The PDK used here is ASAP7 with modified .lib files: the timing, capacitance and power values were changed, while the .lef, .gds and wire RC files are unchanged. All results below are for the modified .lib, and differ from what the original PDK gives.

[config.mk]
export PLATFORM = asap7
export DESIGN_NAME = hazard_scoreboard
export DESIGN_NICKNAME = d
export VERILOG_FILES = /design/src/rtl/pipe_pkg.sv /design/src/rtl/fwd_select.sv /design/src/rtl/hazard_scoreboard.sv
export SDC_FILE = /design/constraint.sdc
export NUM_CORES = 1
export LEC_CHECK = 0
export BUFFER_PORTS_ARGS = -buffer_cell BUFx3_ASAP7_75t_R
export CORE_MARGIN = 1
export CORE_UTILIZATION = 53
export CORNER = TC
export CTS_BUF_LIST = BUFx2_ASAP7_75t_R BUFx4_ASAP7_75t_R BUFx8_ASAP7_75t_R
export DETAILED_ROUTE_END_ITERATION = 6
export MAX_ROUTING_LAYER = M5
export PLACE_DENSITY = 0.83
export SYNTH_ARGS = -nofsm -noshare
export SYNTH_HDL_FRONTEND = slang
export SYNTH_SLANG_ARGS = --single-unit
export TC_NLDM_LIB_FILES = /design/modified/asap7sc7p5t_AO_RVT_TT_nldm_211120.lib /design/modified/asap7sc7p5t_INVBUF_RVT_TT_nldm_220122.lib /design/modified/asap7sc7p5t_OA_RVT_TT_nldm_211120.lib /design/modified/asap7sc7p5t_SIMPLE_RVT_TT_nldm_211120.lib /design/modified/asap7sc7p5t_SEQ_RVT_TT_nldm_220123.lib
[constraint.sdc]
# times in ps, capacitances in fF
create_clock -name clk -period 237 [get_ports clk]
set_input_delay 47.4 -clock clk [delete_from_list [all_inputs] [get_ports clk]]
set_output_delay 47.4 -clock clk [all_outputs]
set_load 2 [all_outputs]
[src/rtl/pipe_pkg.sv]
// Shared constants for the RV32I hazard/forwarding logic.
// Latency: n/a (constants and types only).
// Backpressure: n/a.
package pipe_pkg;

  // Operand-forward select encodings driven to the EX operand muxes
  localparam logic [1:0] FWD_RF  = 2'b00;  // value read from the register file
  localparam logic [1:0] FWD_WB  = 2'b01;  // result being written back this cycle
  localparam logic [1:0] FWD_MEM = 2'b10;  // ALU result sitting in the MEM stage

  // x0 is hard-wired to zero and must never be treated as a producer
  localparam int REG_X0 = 0;

  // Load-use stall controller states
  typedef enum logic {
    IDLE   = 1'b0,
    LSTALL = 1'b1
  } hzState_t;

endpackage

[src/rtl/fwd_select.sv]
// Operand-forward comparator for one EX source operand.
// Latency: purely combinational, zero cycles.
// Backpressure: none; the select is valid whenever its inputs are.
//
// Ports:
//   rsnE      - EX-stage source register number
//   rdnM      - destination tag of the instruction in MEM
//   RegWriteM - MEM instruction writes its rd
//   rdnW      - destination tag of the instruction in WB
//   RegWriteW - WB instruction writes its rd
//   fwdSel    - operand mux select (FWD_RF / FWD_WB / FWD_MEM)
module fwd_select
  import pipe_pkg::*;
#(
  parameter int REG_ADDR_W = 5
) (
  input  logic [REG_ADDR_W-1:0] rsnE,
  input  logic [REG_ADDR_W-1:0] rdnM,
  input  logic                  RegWriteM,
  input  logic [REG_ADDR_W-1:0] rdnW,
  input  logic                  RegWriteW,
  output logic [1:0]            fwdSel
);

  logic hitM;
  logic hitW;

  // A writer of x0 produces nothing architecturally visible, so it never matches
  assign hitM = RegWriteM && (rdnM != REG_ADDR_W'(REG_X0)) && (rdnM == rsnE);
  assign hitW = RegWriteW && (rdnW != REG_ADDR_W'(REG_X0)) && (rdnW == rsnE);

  // MEM holds the younger producer, so it wins over WB
  always_comb begin
    fwdSel = FWD_RF;
    if (hitM) begin
      fwdSel = FWD_MEM;
    end else if (hitW) begin
      fwdSel = FWD_WB;
    end
  end

endmodule

[src/rtl/hazard_scoreboard.sv]
// Hazard and forwarding control for the 5-stage RV32I pipeline.
// Latency: forward selects and stall/flush are combinational; shadow tags and stall FSM update each clk.
// Backpressure: raises StallF/StallD (+FlushE bubble) on load-use; a taken branch overrides any stall.
//
// Ports:
//   clk, rst               - pipeline clock, synchronous active-high reset
//   rs1nD, rs2nD           - decode-stage source register numbers
//   rs1nE, rs2nE, rdnE     - execute-stage register numbers from ID/EX
//   RegWriteE, ResultSrcE  - EX instruction writes rd / is a load
//   PCSrcE                 - branch or jump taken, resolved in EX
//   ForwardAE, ForwardBE   - EX operand mux selects
//   StallF, StallD         - hold PC / hold IF/ID
//   FlushD, FlushE         - clear IF/ID / clear ID/EX
module hazard_scoreboard
  import pipe_pkg::*;
#(
  parameter int LOAD_STALL_CYCLES = 1,  // legal range 1..7 (3-bit countdown)
  parameter int REG_ADDR_W        = 5
) (
  input  logic                  clk,
  input  logic                  rst,
  input  logic [REG_ADDR_W-1:0] rs1nD,
  input  logic [REG_ADDR_W-1:0] rs2nD,
  input  logic [REG_ADDR_W-1:0] rs1nE,
  input  logic [REG_ADDR_W-1:0] rs2nE,
  input  logic [REG_ADDR_W-1:0] rdnE,
  input  logic                  RegWriteE,
  input  logic                  ResultSrcE,
  input  logic                  PCSrcE,
  output logic [1:0]            ForwardAE,
  output logic [1:0]            ForwardBE,
  output logic                  StallF,
  output logic                  StallD,
  output logic                  FlushD,
  output logic                  FlushE
);

  localparam logic [2:0] CNT_LOAD = 3'(LOAD_STALL_CYCLES - 1);

  // Shadow copy of the MEM/WB destination tags
  logic [REG_ADDR_W-1:0] rdnM;
  logic [REG_ADDR_W-1:0] rdnW;
  logic                  RegWriteM;
  logic                  RegWriteW;

  // The EX instruction always advances (stalls only hold IF/ID), so the
  // shadow pipeline is never gated.
  always_ff @(posedge clk) begin
    if (rst) begin
      rdnM      <= '0;
      rdnW      <= '0;
      RegWriteM <= 1'b0;
      RegWriteW <= 1'b0;
    end else begin
      rdnM      <= rdnE;
      RegWriteM <= RegWriteE;
      rdnW      <= rdnM;
      RegWriteW <= RegWriteM;
    end
  end

  // Forwarding
  logic [1:0] fwdA;
  logic [1:0] fwdB;

  fwd_select #(.REG_ADDR_W(REG_ADDR_W)) uFwdA (
    .rsnE      (rs1nE),
    .rdnM      (rdnM),
    .RegWriteM (RegWriteM),
    .rdnW      (rdnW),
    .RegWriteW (RegWriteW),
    .fwdSel    (fwdA)
  );

  fwd_select #(.REG_ADDR_W(REG_ADDR_W)) uFwdB (
    .rsnE      (rs2nE),
    .rdnM      (rdnM),
    .RegWriteM (RegWriteM),
    .rdnW      (rdnW),
    .RegWriteW (RegWriteW),
    .fwdSel    (fwdB)
  );

  // Load-use detection: a load in EX whose rd is read by the decode instruction
  logic loadUse;
  assign loadUse = RegWriteE && ResultSrcE && (rdnE != REG_ADDR_W'(REG_X0)) &&
                   ((rdnE == rs1nD) || (rdnE == rs2nD));

  // Stall FSM. The first stall cycle is raised combinationally from IDLE;
  // LSTALL covers the remaining LOAD_STALL_CYCLES-1 cycles.
  hzState_t   state;
  hzState_t   stateNext;
  logic [2:0] cnt;
  logic [2:0] cntNext;

  always_ff @(posedge clk) begin
    if (rst) begin
      state <= IDLE;
      cnt   <= 3'd0;
    end else begin
      state <= stateNext;
      cnt   <= cntNext;
    end
  end

  always_comb begin
    stateNext = state;
    cntNext   = cnt;
    if (PCSrcE) begin
      // The instructions behind the taken branch are squashed, so the load
      // consumer no longer exists: abandon any stall in progress.
      stateNext = IDLE;
      cntNext   = 3'd0;
    end else begin
      case (state)
        IDLE: begin
          if (loadUse && (LOAD_STALL_CYCLES > 1)) begin
            stateNext = LSTALL;
            cntNext   = CNT_LOAD;
          end
        end
        LSTALL: begin
          if (cnt == 3'd1) begin
            stateNext = IDLE;
            cntNext   = 3'd0;
          end else begin
            cntNext = cnt - 3'd1;
          end
        end
        default: begin
          stateNext = IDLE;
          cntNext   = 3'd0;
        end
      endcase
    end
  end

  // Output stage: reset masks everything, a taken branch masks the stall
  logic stallRaw;
  assign stallRaw = (loadUse && (state == IDLE)) || (state == LSTALL);

  always_comb begin
    ForwardAE = FWD_RF;
    ForwardBE = FWD_RF;
    StallF    = 1'b0;
    StallD    = 1'b0;
    FlushD    = 1'b0;
    FlushE    = 1'b0;
    if (!rst) begin
      ForwardAE = fwdA;
      ForwardBE = fwdB;
      StallF    = stallRaw && !PCSrcE;
      StallD    = stallRaw && !PCSrcE;
      FlushD    = PCSrcE;
      // A stalled decode instruction must not also enter EX: bubble it
      FlushE    = (stallRaw && !PCSrcE) || PCSrcE;
    end
  end

endmodule

[asap7_excerpts/config.mk]
# Excerpt of asap7/config.mk
# A value set with ?= is a default, which the design's own settings replace.
export DONT_USE_CELLS          = *x1p*_ASAP7* *xp*_ASAP7*
export DONT_USE_CELLS          += SDF* ICG*
export MIN_ROUTING_LAYER       ?= M2
export MIN_CLK_ROUTING_LAYER   ?= M4
export MAX_ROUTING_LAYER       ?= M7
[asap7_excerpts/tech.lef]
# Excerpt of asap7/lef/asap7_tech_1x_201209.lef
LAYER M1
  TYPE ROUTING ;
  DIRECTION VERTICAL ;
  PITCH 0.036 ;
  WIDTH 0.018 ;
END M1
LAYER M2
  TYPE ROUTING ;
  DIRECTION HORIZONTAL ;
  WIDTH 0.018 ;
  PITCH 0.045 0.036 ;
END M2
LAYER M3
  TYPE ROUTING ;
  DIRECTION VERTICAL ;
  PITCH 0.036 ;
  WIDTH 0.018 ;
END M3
LAYER M4
  TYPE ROUTING ;
  DIRECTION HORIZONTAL ;
  PITCH 0.048 ;
  WIDTH 0.024 ;
END M4
LAYER M5
  TYPE ROUTING ;
  DIRECTION VERTICAL ;
  PITCH 0.048 ;
  WIDTH 0.024 ;
END M5
LAYER M6
  TYPE ROUTING ;
  DIRECTION HORIZONTAL ;
  PITCH 0.064 ;
  WIDTH 0.032 ;
END M6
LAYER M7
  TYPE ROUTING ;
  DIRECTION VERTICAL ;
  PITCH 0.064 ;
  WIDTH 0.032 ;
  TYPE ROUTING ;
  DIRECTION VERTICAL ;
END M7
# Excerpt of asap7/lef/asap7sc7p5t_28_R_1x_220121a.lef
SITE asap7sc7p5t
  CLASS CORE ;
  SIZE 0.054 BY 0.270 ;
END asap7sc7p5t
[asap7_excerpts/setRC.tcl]
# Excerpt of asap7/setRC.tcl
# kohm/um and fF/um, for estimates until the routed wires are extracted.
set_layer_rc -layer M2 -resistance 4.62311E-02 -capacitance 1.84542E-01
set_layer_rc -layer M3 -resistance 3.63251E-02 -capacitance 1.53955E-01
set_layer_rc -layer M4 -resistance 2.03083E-02 -capacitance 1.89434E-01
set_layer_rc -layer M5 -resistance 1.93005E-02 -capacitance 1.71593E-01
set_layer_rc -layer M6 -resistance 1.18619E-02 -capacitance 1.76146E-01
set_layer_rc -layer M7 -resistance 1.25311E-02 -capacitance 1.47030E-01
set_wire_rc -signal -resistance 3.23151E-02 -capacitance 1.73323E-01
set_wire_rc -clock -resistance 5.13971E-02 -capacitance 1.44549E-01
[asap7_excerpts/modified/cells.lib]
/* modified .lib: these are not the original PDK's values */
/* Excerpt of the modified library that the flow read. Cells: for some kinds of gate, the type with
   the most instances after synthesis of the first run. It also covers part of the worst setup path
   after layout of the first run. Delay tables are given for some arcs of that path, cut to the rows
   and columns near its slews and loads. Of an arc's conditions, only those that set its delay on
   the path are kept. Further tables are examples, with their first few index points only. All files
   have the units and conditions of the first. Everything else is left out. */
/* /design/modified/asap7sc7p5t_AO_RVT_TT_nldm_211120.lib (modified) */
library (asap7sc7p5t_AO_RVT_TT_nldm_211120) {
  delay_model : table_lookup;
  capacitive_load_unit (1,ff);
  leakage_power_unit : "1pW";
  time_unit : "1ps";
  voltage_unit : "1V";
  input_threshold_pct_fall : 50;
  input_threshold_pct_rise : 50;
  nom_voltage : 0.7;
  output_threshold_pct_fall : 50;
  output_threshold_pct_rise : 50;
  slew_lower_threshold_pct_fall : 10;
  slew_lower_threshold_pct_rise : 10;
  slew_upper_threshold_pct_fall : 90;
  slew_upper_threshold_pct_rise : 90;
  lu_table_template (delay_template_7x7_x1) {
    variable_1 : input_net_transition;
    variable_2 : total_output_net_capacitance;
  }
  cell (AO21x2_ASAP7_75t_R) {
    area : 0.10206;
    leakage_power () {
      value : 86.517;
    }
    pin (Y) {
      direction : output;
      function : "(A1 * A2) + (B)";
      timing () {
        related_pin : "A1";
        timing_sense : positive_unate;
        timing_type : combinational;
        cell_rise (delay_template_7x7_x1) {
          index_1 ("5, 10");
          index_2 ("1.44, 2.88");
          values ( \
            "25.7609, 30.4089", \
            "27.2162, 31.856" \
          );
        }
      }
    }
    pin (A1) {
      direction : input;
      capacitance : 0.712114;
    }
    pin (A2) {
      direction : input;
      capacitance : 0.731904;
    }
    pin (B) {
      direction : input;
      capacitance : 0.732731;
    }
  }
}
/* /design/modified/asap7sc7p5t_INVBUF_RVT_TT_nldm_220122.lib (modified) */
library (asap7sc7p5t_INVBUF_RVT_TT_nldm_211120) {
  lu_table_template (delay_template_7x7_x1) {
    variable_1 : input_net_transition;
    variable_2 : total_output_net_capacitance;
  }
  cell (BUFx6f_ASAP7_75t_R) {
    area : 0.1458;
    leakage_power () {
      value : 261.934;
    }
    pin (Y) {
      direction : output;
      function : "A";
      timing () {
        related_pin : "A";
        timing_sense : positive_unate;
        timing_type : combinational;
        cell_fall (delay_template_7x7_x1) {
          index_1 ("5, 10, 20");
          index_2 ("2.88, 5.76, 11.52");
          values ( \
            "16.8071, 19.1906, 23.1759", \
            "18.7469, 21.1324, 25.1258", \
            "22.536, 24.8876, 28.8815" \
          );
        }
      }
    }
    pin (A) {
      direction : input;
      capacitance : 1.58779;
    }
  }
  cell (INVx1_ASAP7_75t_R) {
    area : 0.04374;
    leakage_power () {
      value : 27.6258;
    }
    pin (Y) {
      direction : output;
      function : "!A";
      timing () {
        related_pin : "A";
        timing_sense : negative_unate;
        timing_type : combinational;
        cell_rise (delay_template_7x7_x1) {
          index_1 ("5, 10");
          index_2 ("0.72, 1.44, 2.88");
          values ( \
            "8.28858, 11.8095, 18.6906", \
            "10.4392, 13.9391, 20.7755" \
          );
        }
      }
    }
    pin (A) {
      direction : input;
      capacitance : 0.781109;
    }
  }
}
/* /design/modified/asap7sc7p5t_OA_RVT_TT_nldm_211120.lib (modified) */
library (asap7sc7p5t_OA_RVT_TT_nldm_211120) {
  lu_table_template (delay_template_7x7_x1) {
    variable_1 : input_net_transition;
    variable_2 : total_output_net_capacitance;
  }
  cell (OA21x2_ASAP7_75t_R) {
    area : 0.10206;
    leakage_power () {
      value : 67.5724;
    }
    pin (Y) {
      direction : output;
      function : "(A1 * B) + (A2 * B)";
      timing () {
        related_pin : "A1";
        timing_sense : positive_unate;
        timing_type : combinational;
        cell_rise (delay_template_7x7_x1) {
          index_1 ("5, 10");
          index_2 ("1.44, 2.88");
          values ( \
            "22.7177, 26.6897", \
            "24.3557, 28.3251" \
          );
        }
      }
    }
    pin (A1) {
      direction : input;
      capacitance : 0.782104;
    }
    pin (A2) {
      direction : input;
      capacitance : 0.824696;
    }
    pin (B) {
      direction : input;
      capacitance : 0.807442;
    }
  }
}
/* /design/modified/asap7sc7p5t_SIMPLE_RVT_TT_nldm_211120.lib (modified) */
library (asap7sc7p5t_SIMPLE_RVT_TT_nldm_211120) {
  lu_table_template (delay_template_7x7_x1) {
    variable_1 : input_net_transition;
    variable_2 : total_output_net_capacitance;
  }
  power_lut_template (power_template_7x7_x1) {
    variable_1 : input_transition_time;
    variable_2 : total_output_net_capacitance;
  }
  cell (AND2x2_ASAP7_75t_R) {
    area : 0.08748;
    leakage_power () {
      value : 55.4208;
    }
    pin (Y) {
      direction : output;
      function : "(A * B)";
      internal_power () {
        related_pin : "B";
        rise_power (power_template_7x7_x1) {
          index_1 ("5, 10");
          index_2 ("1.44, 2.88");
          values ( \
            "0.101556, 0.106154", \
            "0.0995947, 0.104142" \
          );
        }
      }
    }
    pin (A) {
      direction : input;
      capacitance : 0.502659;
    }
    pin (B) {
      direction : input;
      capacitance : 0.547375;
    }
  }
  cell (AND4x2_ASAP7_75t_R) {
    area : 0.11664;
    pin (Y) {
      direction : output;
      function : "(A * B * C * D)";
      timing () {
        related_pin : "A";
        timing_sense : positive_unate;
        timing_type : combinational;
        cell_fall (delay_template_7x7_x1) {
          index_1 ("10, 20, 40");
          index_2 ("1.44, 2.88, 5.76");
          values ( \
            "13.7391, 15.9649, 19.7963", \
            "16.4207, 18.6023, 22.394", \
            "20.8041, 23.0956, 27.0259" \
          );
        }
      }
    }
    pin (A) {
      direction : input;
      capacitance : 0.617866;
    }
    pin (B) {
      direction : input;
      capacitance : 0.573201;
    }
    pin (C) {
      direction : input;
      capacitance : 0.57063;
    }
    pin (D) {
      direction : input;
      capacitance : 0.588449;
    }
  }
  cell (NOR2x1_ASAP7_75t_R) {
    area : 0.08748;
    leakage_power () {
      value : 41.852;
    }
    pin (Y) {
      direction : output;
      function : "(!A * !B)";
      timing () {
        related_pin : "A";
        timing_sense : negative_unate;
        timing_type : combinational;
        cell_rise (delay_template_7x7_x1) {
          index_1 ("5, 10");
          index_2 ("0.72, 1.44, 2.88");
          values ( \
            "10.1608, 13.2324, 19.2834", \
            "11.8069, 14.9027, 20.9853" \
          );
        }
      }
    }
    pin (A) {
      direction : input;
      capacitance : 1.54209;
    }
    pin (B) {
      direction : input;
      capacitance : 1.56646;
    }
  }
  cell (OR3x1_ASAP7_75t_R) {
    area : 0.08748;
    pin (Y) {
      direction : output;
      function : "(A) + (B) + (C)";
      timing () {
        related_pin : "C";
        timing_sense : positive_unate;
        timing_type : combinational;
        cell_fall (delay_template_7x7_x1) {
          index_1 ("10, 20, 40");
          index_2 ("0.72, 1.44, 2.88");
          values ( \
            "26.7481, 30.0571, 35.5313", \
            "28.6695, 31.974, 37.4255", \
            "32.0624, 35.3994, 40.8887" \
          );
        }
      }
    }
    pin (A) {
      direction : input;
      capacitance : 0.603339;
    }
    pin (B) {
      direction : input;
      capacitance : 0.564123;
    }
    pin (C) {
      direction : input;
      capacitance : 0.564415;
    }
  }
  cell (OR4x1_ASAP7_75t_R) {
    area : 0.10206;
    leakage_power () {
      value : 44.4134;
    }
    pin (Y) {
      direction : output;
      function : "(A) + (B) + (C) + (D)";
    }
    pin (A) {
      direction : input;
      capacitance : 0.608098;
    }
    pin (B) {
      direction : input;
      capacitance : 0.562892;
    }
    pin (C) {
      direction : input;
      capacitance : 0.558733;
    }
    pin (D) {
      direction : input;
      capacitance : 0.578577;
    }
  }
  cell (XNOR2x1_ASAP7_75t_R) {
    area : 0.17496;
    pin (Y) {
      direction : output;
      function : "(A * B) + (!A * !B)";
      timing () {
        related_pin : "A";
        timing_sense : positive_unate;
        timing_type : combinational;
        when : "B";
        cell_fall (delay_template_7x7_x1) {
          index_1 ("10, 20, 40, 80");
          index_2 ("0.72, 1.44, 2.88");
          values ( \
            "21.331, 23.7833, 28.4109", \
            "24.9303, 27.4432, 32.0672", \
            "30.7798, 33.2831, 38.0129", \
            "38.8432, 41.5867, 46.5004" \
          );
        }
      }
    }
    pin (A) {
      direction : input;
      capacitance : 1.56515;
    }
    pin (B) {
      direction : input;
      capacitance : 1.56184;
    }
  }
  cell (XNOR2x2_ASAP7_75t_R) {
    area : 0.16038;
    leakage_power () {
      value : 153.749;
    }
    pin (Y) {
      direction : output;
      function : "(A * B) + (!A * !B)";
      internal_power () {
        related_pin : "B";
        when : "!A";
        rise_power (power_template_7x7_x1) {
          index_1 ("5, 10");
          index_2 ("1.44, 2.88");
          values ( \
            "0.328093, 0.333344", \
            "0.32544, 0.330474" \
          );
        }
      }
    }
    pin (A) {
      direction : input;
      capacitance : 1.00183;
    }
    pin (B) {
      direction : input;
      capacitance : 0.968558;
    }
  }
}
/* /design/modified/asap7sc7p5t_SEQ_RVT_TT_nldm_220123.lib (modified) */
library (asap7sc7p5t_SEQ_RVT_TT_nldm_220123) {
  lu_table_template (delay_template_7x7) {
    variable_1 : input_net_transition;
    variable_2 : total_output_net_capacitance;
  }
  power_lut_template (passive_power_template_7x1) {
    variable_1 : input_transition_time;
  }
  cell (DFFHQNx1_ASAP7_75t_R) {
    area : 0.2916;
    leakage_power () {
      value : 103.382;
    }
    pin (QN) {
      direction : output;
      function : "IQN";
    }
    pin (CLK) {
      direction : input;
      capacitance : 0.697862;
      internal_power () {
        when : "(!D * !QN)";
        fall_power (passive_power_template_7x1) {
          index_1 ("5, 10, 20");
          values ( \
            "0.453331, 0.45062, 0.44596" \
          );
        }
      }
    }
    pin (D) {
      direction : input;
      capacitance : 0.821468;
    }
    ff (IQN,IQNN) {
      clocked_on : "CLK";
      next_state : "!D";
    }
  }
  cell (DFFHQNx2_ASAP7_75t_R) {
    area : 0.30618;
    pin (QN) {
      direction : output;
      function : "IQN";
      timing () {
        related_pin : "CLK";
        timing_sense : non_unate;
        timing_type : rising_edge;
        cell_fall (delay_template_7x7) {
          index_1 ("10, 20, 40, 80");
          index_2 ("2.88, 5.76");
          values ( \
            "51.1453, 58.569", \
            "53.7609, 61.1815", \
            "58.2314, 65.655", \
            "64.4056, 71.8299" \
          );
        }
      }
    }
    pin (CLK) {
      direction : input;
      capacitance : 0.698043;
    }
    pin (D) {
      direction : input;
      capacitance : 0.821773;
    }
    ff (IQN,IQNN) {
      clocked_on : "CLK";
      next_state : "!D";
    }
  }
}
# results with the modified .lib
# ---- After elaboration in Yosys (flattened, before gate mapping)
# Cells that the tools add are included.
dict set report op_classes {
  n_addsub 1
  n_eq_ne 7
  n_mux 11
  n_bitwise 1
  n_reduce_logical 20
}
# operator n
set ops {}
lappend ops {{equality test 5 bit} 6}
lappend ops {{nonzero test 5 bit} 3}
lappend ops {{logical AND 1 bit} 11}
lappend ops {{2-to-1 mux 2 bit} 4}
lappend ops {{2-to-1 mux 1 bit} 6}
lappend ops {{equality test 3 x 1 -> 1 bit, second input constant} 1}
lappend ops {{logical OR 1 bit} 3}
lappend ops {{2-to-1 mux 3 bit} 1}
lappend ops {{OR reduction 3 bit} 1}
lappend ops {{subtractor 3 x 1 -> 3 bit, second input constant} 1}
lappend ops {{OR reduction 2 bit} 1}
lappend ops {{zero test 1 bit} 1}
lappend ops {{inverter 1 bit} 1}
dict set report totals {
  register_bits 16
  in_bits 30
  out_inout_bits 8
  word_cells 46
}

# ---- Longest topological paths before layout
# Gate-level depths: netlist of the first run.
dict set report depth {
  word_depth 8
  ltp_mapped 5
  mapped_depth_nobuf 4
}

# ---- Hierarchy
# A second synthesis of the first run with hierarchy kept.
dict set report unflattened {
  cells_unflattened 125
  area_unflattened_um2 16.490
}
# module n_inst cells_each area_each_um2 seq_area_each_um2
set by_module_without_submodules {}
lappend by_module_without_submodules {hazard_scoreboard 1 79 10.775 4.666}
lappend by_module_without_submodules {fwd_select 2 23 2.858 0.000}

# ---- Least setup slack after synthesis of the first run
# No wires, ideal clock.
dict set report synth_timing {
  path_kind {input -> output}
  startpoint {input port rs2nD[3]}
  endpoint {output port StallF}
  t_arrival_ps 190.2
  t_required_ps 189.6
  setup_slack_ps -0.6
  cell_stages 5
  n_path_buf 1
  path_cell_list {XNOR2x2 > AND5x1 > OA21x2 > AO21x2 > BUFx2}
}
dict set report synth_via {
  elab_chain_len 7
}
# element line_no
set synth_lines {}
lappend synth_lines {{start: declaration} hazard_scoreboard.sv:23} ;# input logic [REG_ADDR_W-1:0] rs2nD,
lappend synth_lines {{equality test 5 bit} hazard_scoreboard.sv:87} ;# ((rdnE == rs1nD) || (rdnE == rs2nD));
lappend synth_lines {{logical OR 1 bit} hazard_scoreboard.sv:87}
lappend synth_lines {{logical AND 1 bit} hazard_scoreboard.sv:86} ;# assign loadUse = RegWriteE && ResultSrcE && (rdnE != REG_ADDR_W'(REG_X0)) &&
lappend synth_lines {{logical AND 1 bit} hazard_scoreboard.sv:140} ;# assign stallRaw = (loadUse && (state == IDLE)) || (state == LSTALL);
lappend synth_lines {{logical OR 1 bit} hazard_scoreboard.sv:140}
lappend synth_lines {{logical AND 1 bit} -}
lappend synth_lines {{2-to-1 mux 1 bit} -}
lappend synth_lines {{end: declaration} hazard_scoreboard.sv:32} ;# output logic StallF,
# Every way passes these cells.

# ---- Worst setup path after layout of the first run
dict set report layout_timing {
  startpoint {register rdnM[4]}
  endpoint {output port ForwardAE[0]}
}
dict set report layout_via {
  elab_chain_len 5
  word_cells_on_any_way 6
  cone_classes {eq/ne: 1; mux: 2; reduce/logical: 3}
}
# element line_no
set layout_lines {}
lappend layout_lines {{start: declaration} hazard_scoreboard.sv:41} ;# logic [REG_ADDR_W-1:0] rdnM;
lappend layout_lines {{start signal: assignment} hazard_scoreboard.sv:55} ;# rdnM <= rdnE;
lappend layout_lines {{nonzero test 5 bit} fwd_select.sv:29} ;# assign hitM = RegWriteM && (rdnM != REG_ADDR_W'(REG_X0)) && (rdnM == rsnE);
lappend layout_lines {{logical AND 1 bit} fwd_select.sv:29}
lappend layout_lines {{logical AND 1 bit (*)} fwd_select.sv:29}
lappend layout_lines {{2-to-1 mux 2 bit (*)} fwd_select.sv:35} ;# if (hitM) begin
lappend layout_lines {{2-to-1 mux 2 bit (*)} hazard_scoreboard.sv:149} ;# if (!rst) begin
lappend layout_lines {{end: declaration} hazard_scoreboard.sv:30} ;# output logic [1:0] ForwardAE,
# Mark *: on every way between the ends. The rest lies on a longest branch, timed or not.

# ---- Use of the excerpt's cells after synthesis of the first run
# cell n total_area_um2
set synth_cell_usage {}
lappend synth_cell_usage {DFFHQNx1 16 4.666}
lappend synth_cell_usage {XNOR2x2 12 1.925}
lappend synth_cell_usage {XNOR2x1 9 1.575}
lappend synth_cell_usage {AND2x2 9 0.787}
lappend synth_cell_usage {NOR2x1 8 0.700}
lappend synth_cell_usage {INVx1 4 0.175}
lappend synth_cell_usage {AO21x2 2 0.204}
lappend synth_cell_usage {OA21x2 2 0.204}
lappend synth_cell_usage {OR4x1 2 0.204}
lappend synth_cell_usage {OR3x1 2 0.175}
lappend synth_cell_usage {BUFx6f 1 0.146}
lappend synth_cell_usage {AND4x2 1 0.117}
lappend synth_cell_usage {{other types (12)} 29 3.703}
lappend synth_cell_usage {total 97 14.580}

# ---- Cell delays on the worst setup path of the routed design of the first run
# Loads are pin plus wire capacitance. Wire resistance can move a delay away from a plain table lookup.
dict set report layout_launch {
  path_kind {register -> output}
  launch_clock_arrival_ps 49.2
}
# cell arc edge_in_out input_wire_delay_ps input_slew_ps load_fF cell_delay_ps out_arrival_ps
set layout_arcs {}
lappend layout_arcs {DFFHQNx2 CLK->QN rise->fall 0.0 33.9 4.91 61.9 111.1}
lappend layout_arcs {XNOR2x1 A->Y fall->fall 0.5 31.2 0.68 28.1 139.6}
lappend layout_arcs {OR3x1 C->Y fall->fall 0.1 13.4 0.76 27.6 167.3}
lappend layout_arcs {OR4x2 B->Y fall->fall 0.1 11.1 4.07 47.8 215.2}
lappend layout_arcs {AND4x2 A->Y fall->fall 0.2 25.5 1.62 17.9 233.2}
lappend layout_arcs {BUFx6f A->Y fall->fall 0.1 7.4 2.11 17.1 250.4}
dict set report layout_path_end {
  t_arrival_ps 250.6
  t_required_ps 189.6
  setup_slack_ps -61.0
}

# results with the modified .lib
==> results of run 1 <==
-- logic make-up after synthesis --
group	count (synthesis)	synth area share, %
AOI/OAI and AO/OA	7	5.40
xor gates and xnor gates	32	36.1
buffers and inverters	6	2.70
DFF	16	32.0
and+or+nand+nor	36	23.8
-- cell type report --
class,count,area [µm²],area share (%)
Clock buffer,3,0.219,1.06
Timing Repair Buffer,47,4.90,23.7
Multi-Input combinational cell,75,9.52,46.1
Sequential cell,16,4.69,22.8
Tap cell,38,1.11,5.37
Inverter,4,0.190,0.919
-- placed cells by master, fill, tap and decap left out, drive strengths merged --
master / instances
AND3: 2
OR3: 2
DFFHQN: 16
XNOR2: 21
OA21: 2
AND5: 2
AO21: 3
AND2: 9
OR4: 3
OR2: 1
AOI211: 1
AOI21: 1
BUF: 50
INV: 4
XOR2: 11
OR5: 1
NOR2: 9
AND4: 7
-- per-layer routing --
layer,GRT usage (%),vias to the layer above
M5,3.24,0
M7,-,-
M1,-,409
M4,2.52,13
M3,14.6,55
M2,13.2,511
M6,-,0
-- path summary, 6_finish.rpt --
kind	slack [ps]	to
setup / recovery	-61	ForwardAE[0]
hold / removal	8	rdnM[0]
setup reg to reg	47	cnt[2]
hold reg to reg	50	RegWriteW
-- power breakdown --
| group | internal, mW | switching, mW | total [mW] |
|---|---|---|---|
| logic | 0.0221 | 0.0179 | 0.0400 |
| clock network | 0.00728 | 0.0306 | 0.0379 |
| registers | 0.0643 | 0.00403 | 0.0684 |
| total | 0.0937 | 0.0525 | 0.146 |
-- flip-flops by register name (all words and copies together) (netlist names) --
register	flops
rdnM	5
rdnW	5
cnt	3
RegWriteM	1
RegWriteW	1
state	1
-- timing repair --
action	CTS	global route
resized for setup	15	2
pin swaps	14	7
setup endpoints to repair	7	7
hold buffers	0	0
setup buffers	2	2
-- stage by stage --
stage	area (µm²)	hold WS [ps]	std cells	setup WS [ps]
after detailed placement	19.2	50.3	176	-20.4
after global placement	19.2	50.3	176	-19.1
final	20.6	8.49	183	-61.0
after CTS	20.3	8.10	181	-63.9
after global routing	20.6	6.54	183	-67.9
after floorplan	14.6	48.9	97	1.12
==> summary.md, run 1 <==
| Metric | Value |
|---|---|
| Largest area contributor in the netlist | DFFHQNx1 |
| Total routed wirelength | around 270 µm |
| Clock tree buffer depth | 2 |
| Die H | just over 7 µm |
| Ys async rst share | 0% |
| M4 WL post-DR | about 24 µm |
| Seq/Total Area, Yosys | about 32% |
| CP Cell Sequence | XNOR2x1, OR3x1, OR4x2, AND4x2, BUFx6f |
| First-pass GRT wire length | ~450 µm |
| CP peak stage delay | approximately 62 ps |
| Critical path launch point | rdnM[4] |
| Fmax | 3360 MHz |
| Net Count, Synth | 127 |
| CP top delay family | simple AND/OR/NAND/NOR gates |
| DR top layer | M5 |
| Data arrival, critical path | approximately 250 ps |
| R2R cell count | 6 |
| Io pins | 38 |
| Vias in the first global route | 1082 |
| Critical path required time | between 150 and 200 ps |
| Failing checks | negative setup slack |
| Worst Path Max Fanout | 4 |
| Dpl hpwl | between 200 and 250 µm |
| Status | finished, violations left |
| Setup slack after layout | -61.0 ps |
| # DRC | 0 |
| Syn. warnings | 1 |
| Die span in x | ~7.2 µm |
| CTS Sinks | 16 |
| FF+latch count, synth | 16 |
| CP Buf/Inv Count | 1 |
| Setup TNS | -270 ps |
| Crit end category | output pin |
| Grt ovf | 0 |
| Crit Path Class | reg -> out |
| Cells after synthesis | 97 |
| Critical Path Stages | 5 |
| Fin crit share | 126% |
| Rows | 19 |
| Hold Path Depth | 2 |
| Max_slew headroom | around 80% |
| Full die area | 52.5 µm² |
| MaxCap Viol Count | 0 |
| Ranking of synthesized cells by area | DFFHQNx1 (32%), XNOR2x2 (13%), XOR2x2 (12%) |
| Routed vias | between 900 and 1000 |
| Total chip power | 0.146 mW |
| RSZ-0062 raised after global routing | true |
| Critical path's slowest cell | DFFHQNx2 |
| Clk slew on worst S/H paths | about 37 ps |
| FF-to-FF Start | state |
| Fin util | between 70 and 80% |
| Synthesis-to-finish area growth | 41.5% |
| Hold Path Class | in -> reg |
| M3 wire length | roughly 130 µm |
| Startpoint class of the critical path | flop |
| Number of diodes | 0 |
| Core area | 26.6 µm² |
| CTS root buf | BUFx2 |
| Iteration-0 DRC count of the detailed router | 20 |
| H-tree depth | 1 |
| Avg Cell Area, Syn | approximately 0.15 µm² |
| Starting Density | 54.8% |
| Routed Antenna Nets | 0 |
| Final #Nets | 177 |
| Largest net degree at the start of global routing | 10 |
| Clock Skews | roughly 0.17 ps |
| Maximum VDD drop | 0.00385 V |
| PortBufs | 37 |
| Top-area cell type share of the netlist area | roughly 32% |
| Synth cell types | 24 |
| DR pass1 iterations | 2 |
| Final Max Slew Viols | 0 |
| CTS tree | built |
| DR WL/cell | 1.46 µm |
| CTS Buf Count | 3 |
| Primary FF master, synth | DFFHQNx1 |
| GRT Total Usage | between 8 and 9% |
| Hold Fails Final Rpt | 0 |
| Mapped Area | approximately 15 µm² |
| Top-count cell post-synth | DFFHQNx1 |
| Vias/cell | ~5.4 |
| PD cells | between 7000 and 8000 nW/µm² |
| Worst-margin pin slew | between 50 and 60 ps |
| Final-report setup violation count | 7 |
| Hold Startpoint | rdnE[0] |
| # fillers | ~130 |
| Clk Latency, worst-skew pair | around 51 ps |
| Most frequent cells after synthesis | DFFHQNx1 (16), XNOR2x2 (12), XOR2x2 (11) |
| Leak | between 10 and 15 nW |
| Layout cell share with drive strength beyond 1 | about 64% |
| Post-route minimum period | 298 ps |
| Routability cong. | approximately 0.55 |
| M2 layer wirelength in the final routing | 99 µm |
(Power assumes the default switching activity.)
==> inputs of run 2 (changes only) <==
--- a/config.mk
+++ b/config.mk
@@ -13,6 +13,7 @@
 export DETAILED_ROUTE_END_ITERATION = 6
 export MAX_ROUTING_LAYER = M5
 export PLACE_DENSITY = 0.83
+export REMOVE_ABC_BUFFERS = 1
 export SYNTH_ARGS = -nofsm -noshare
 export SYNTH_HDL_FRONTEND = slang
 export SYNTH_SLANG_ARGS = --single-unit
==> constraint.sdc (replaced) <==
# times in ps, capacitances in fF
create_clock -name clk -period 282 [get_ports clk]
set_input_delay 56.4 -clock clk [delete_from_list [all_inputs] [get_ports clk]]
set_output_delay 56.4 -clock clk [all_outputs]
set_load 1 [all_outputs]
# results with the modified .lib
==> summary.md, run 2 (same netlist as run 1, synthesis figures left out) <==
| Metric | Value |
|---|---|
| Status | finished, violations left |
| Failing checks | negative setup slack |
| RSZ-0062 raised after global routing | true |
| Die H | a little over 7 µm |
| Critical path's slowest cell | DFFHQNx2 |
| Design Area, Final | between 15 and 20 µm² |
| Leak | between 9 and 10 nW |
| Hold Path Class | in -> reg |
| Comb pwr share | between 20% and 30% |
| R2R cell count | 4 |
| PD cells | just over 6000 nW/µm² |
| FF-to-FF Start | state |
| Dpl hpwl | 248 µm |
| Maximum VDD drop | around 0.0037 V |
| Vias/cell | between 5 and 6 |
| CP peak stage delay | roughly 63 ps |
| Core area | about 27 µm² |
| Final-report setup violation count | 4 |
| CTS Sinks | 16 |
| Setup slack after layout | -27.3 ps |
| Grt ovf | 0 |
| M3 wire length | around 140 µm |
| Worst R2R End | cnt[2] |
| H-tree depth | 1 |
| Clk slew on worst S/H paths | 36 ps |
| Crit Path Class | reg -> out |
| Clock Skews | between 0.2 and 0.25 ps |
| Worst Path Max Fanout | 4 |
| Critical path required time | between 200 and 250 ps |
| Largest net degree at the start of global routing | 9 |
| CP Cell Sequence | XNOR2x1, OR3x1, OR4x2, AND4x2, BUFx3 |
| Fin util | approximately 73% |
| Final #Nets | about 170 |
| DR pass1 iterations | 3 |
| Switching Fraction | between 30% and 40% |
| Vias in the first global route | 1057 |
| Final Max Slew Viols | 0 |
| Critical path launch point | rdnM[4] |
| Flop pwr share | 47.6% |
| Crit end category | output pin |
| CTS Buf Count | 3 |
| Io pins | 38 |
| Fmax | ~3200 MHz |
| Worst setup path end | ForwardAE[0] |
| M4 WL post-DR | around 26 µm |
| Most frequent cells in the layout | BUFx3 (43), DFFHQNx1 (13), XNOR2x2 (12) |
| Top Registers | rdnM: 5 flops, rdnW: 5 flops, cnt: 3 flops |
| Most common cell after layout, fill and taps aside | BUFx3 |
| Flop-to-flop setup slack | 117 ps |
| PortBufs | 37 |
| Rows | 19 |
| Clock tree buffer depth | 2 |
| Starting Density | 54.8% |
| # DRC | 0 |
| First-pass GRT wire length | 453 µm |
| Hold Startpoint | RegWriteE |
| Routability cong. | about 0.56 |
| Number of diodes | 0 |
| Cell-internal power | between 0.07 and 0.08 mW |
| GRT Total Usage | approximately 9% |
| Full die area | between 50 and 60 µm² |
| CTS root buf | BUFx2 |
| Layout cell share with drive strength beyond 1 | a little over three fifths |
| Max_slew headroom | 81.8% |
| MaxCap Viol Count | 0 |
| CTS tree | built |
| Power share of the clock group | between 20% and 30% |
| Startpoint class of the critical path | flop |
| DR WL/cell | around 1.5 µm |
| Worst-margin pin slew | between 50 and 60 ps |
| Total routed wirelength | about 270 µm |
| Hold Fails Final Rpt | 0 |
| Die span in x | 7.24 µm |
| Post-route minimum period | about 310 ps |
| Routed Antenna Nets | 0 |
| Iteration-0 DRC count of the detailed router | 1 |
| Dpl cell area | ~19 µm² |
| Synthesis-to-finish area growth | 33.7% |
| Fin crit share | 110% |
| M2 layer wirelength in the final routing | between 90 and 100 µm |
| Data arrival, critical path | roughly 250 ps |
| P_sw | about 0.044 mW |
| Routed vias | 959 |
| Clk Latency, worst-skew pair | a little under 50 ps |
[run 2: routing by layer]
metal  GRT usage [%]  share of wire (%)  vias up
M1                 -                  -      402
M2              13.2                 36      494
M3              15.7                 51       52
M4              2.27                9.6       11
M5              2.16                3.3        0
M6                 -                  0        0
M7                 -                  0        -
[run 2: worst min path at each step]
stage	end	slack, ps	depth (start not counted)
finish	RegWriteM	20	2
CTS	RegWriteM	19	2
global route	RegWriteM	18	2
global placement	RegWriteW	50	1
detailed placement	RegWriteW	51	1
floorplan	RegWriteW	48	1
[run 2: layout make-up]
class / instances / area, µm²
tap: 38 / 1.11
multi-input combinational: 75 / 9.52
timing repair buffer: 43 / 3.76
inverter: 4 / 0.175
clock buffer: 3 / 0.219
sequential: 16 / 4.71
fill: 141 / 7.10
[run 2: worst max-delay path: cells and delay by family, from the launching register on]
family / cells / cell delay [ps]
buf+inv: 1 / 17
simple gates: 3 / 93
flops: 1 / 63
xor+xnor: 1 / 28
[run 2: repair_timing]
item                       in CTS  in global routing
hold buffers                    0                  0
pin swaps                       5                  0
setup endpoints to repair       4                  4
resized for setup               3                  0
setup buffers                   4                  0
[run 2: stage by stage]
| step | power, mW | setup TNS (ps) | hold WS, ps | setup WS (ps) | cells |
|---|---|---|---|---|---|
| after detailed placement | 0.0905 | 0 | 50.7 | 7.74 | 172 |
| after CTS | 0.121 | -93.0 | 18.7 | -27.0 | 179 |
| after floorplan | 0.0762 | 0 | 48.2 | 50.9 | 95 |
| after global placement | 0.0897 | 0 | 50.1 | 10.1 | 172 |
| final | 0.121 | -93.4 | 20.0 | -27.3 | 179 |
| after global routing | 0.124 | -116 | 17.5 | -31.9 | 179 |
[run 2: power by group through the flow]
stage / combinational, mW / sequential (mW) / clock (mW)
2_1_floorplan: 0.0167 / 0.0594 / 0
3_3_place_gp: 0.0299 / 0.0599 / 0
3_5_place_dp: 0.0306 / 0.0599 / 0
4_1_cts: 0.0319 / 0.0575 / 0.0320
5_1_grt: 0.0331 / 0.0576 / 0.0335
6_report: 0.0318 / 0.0575 / 0.0316
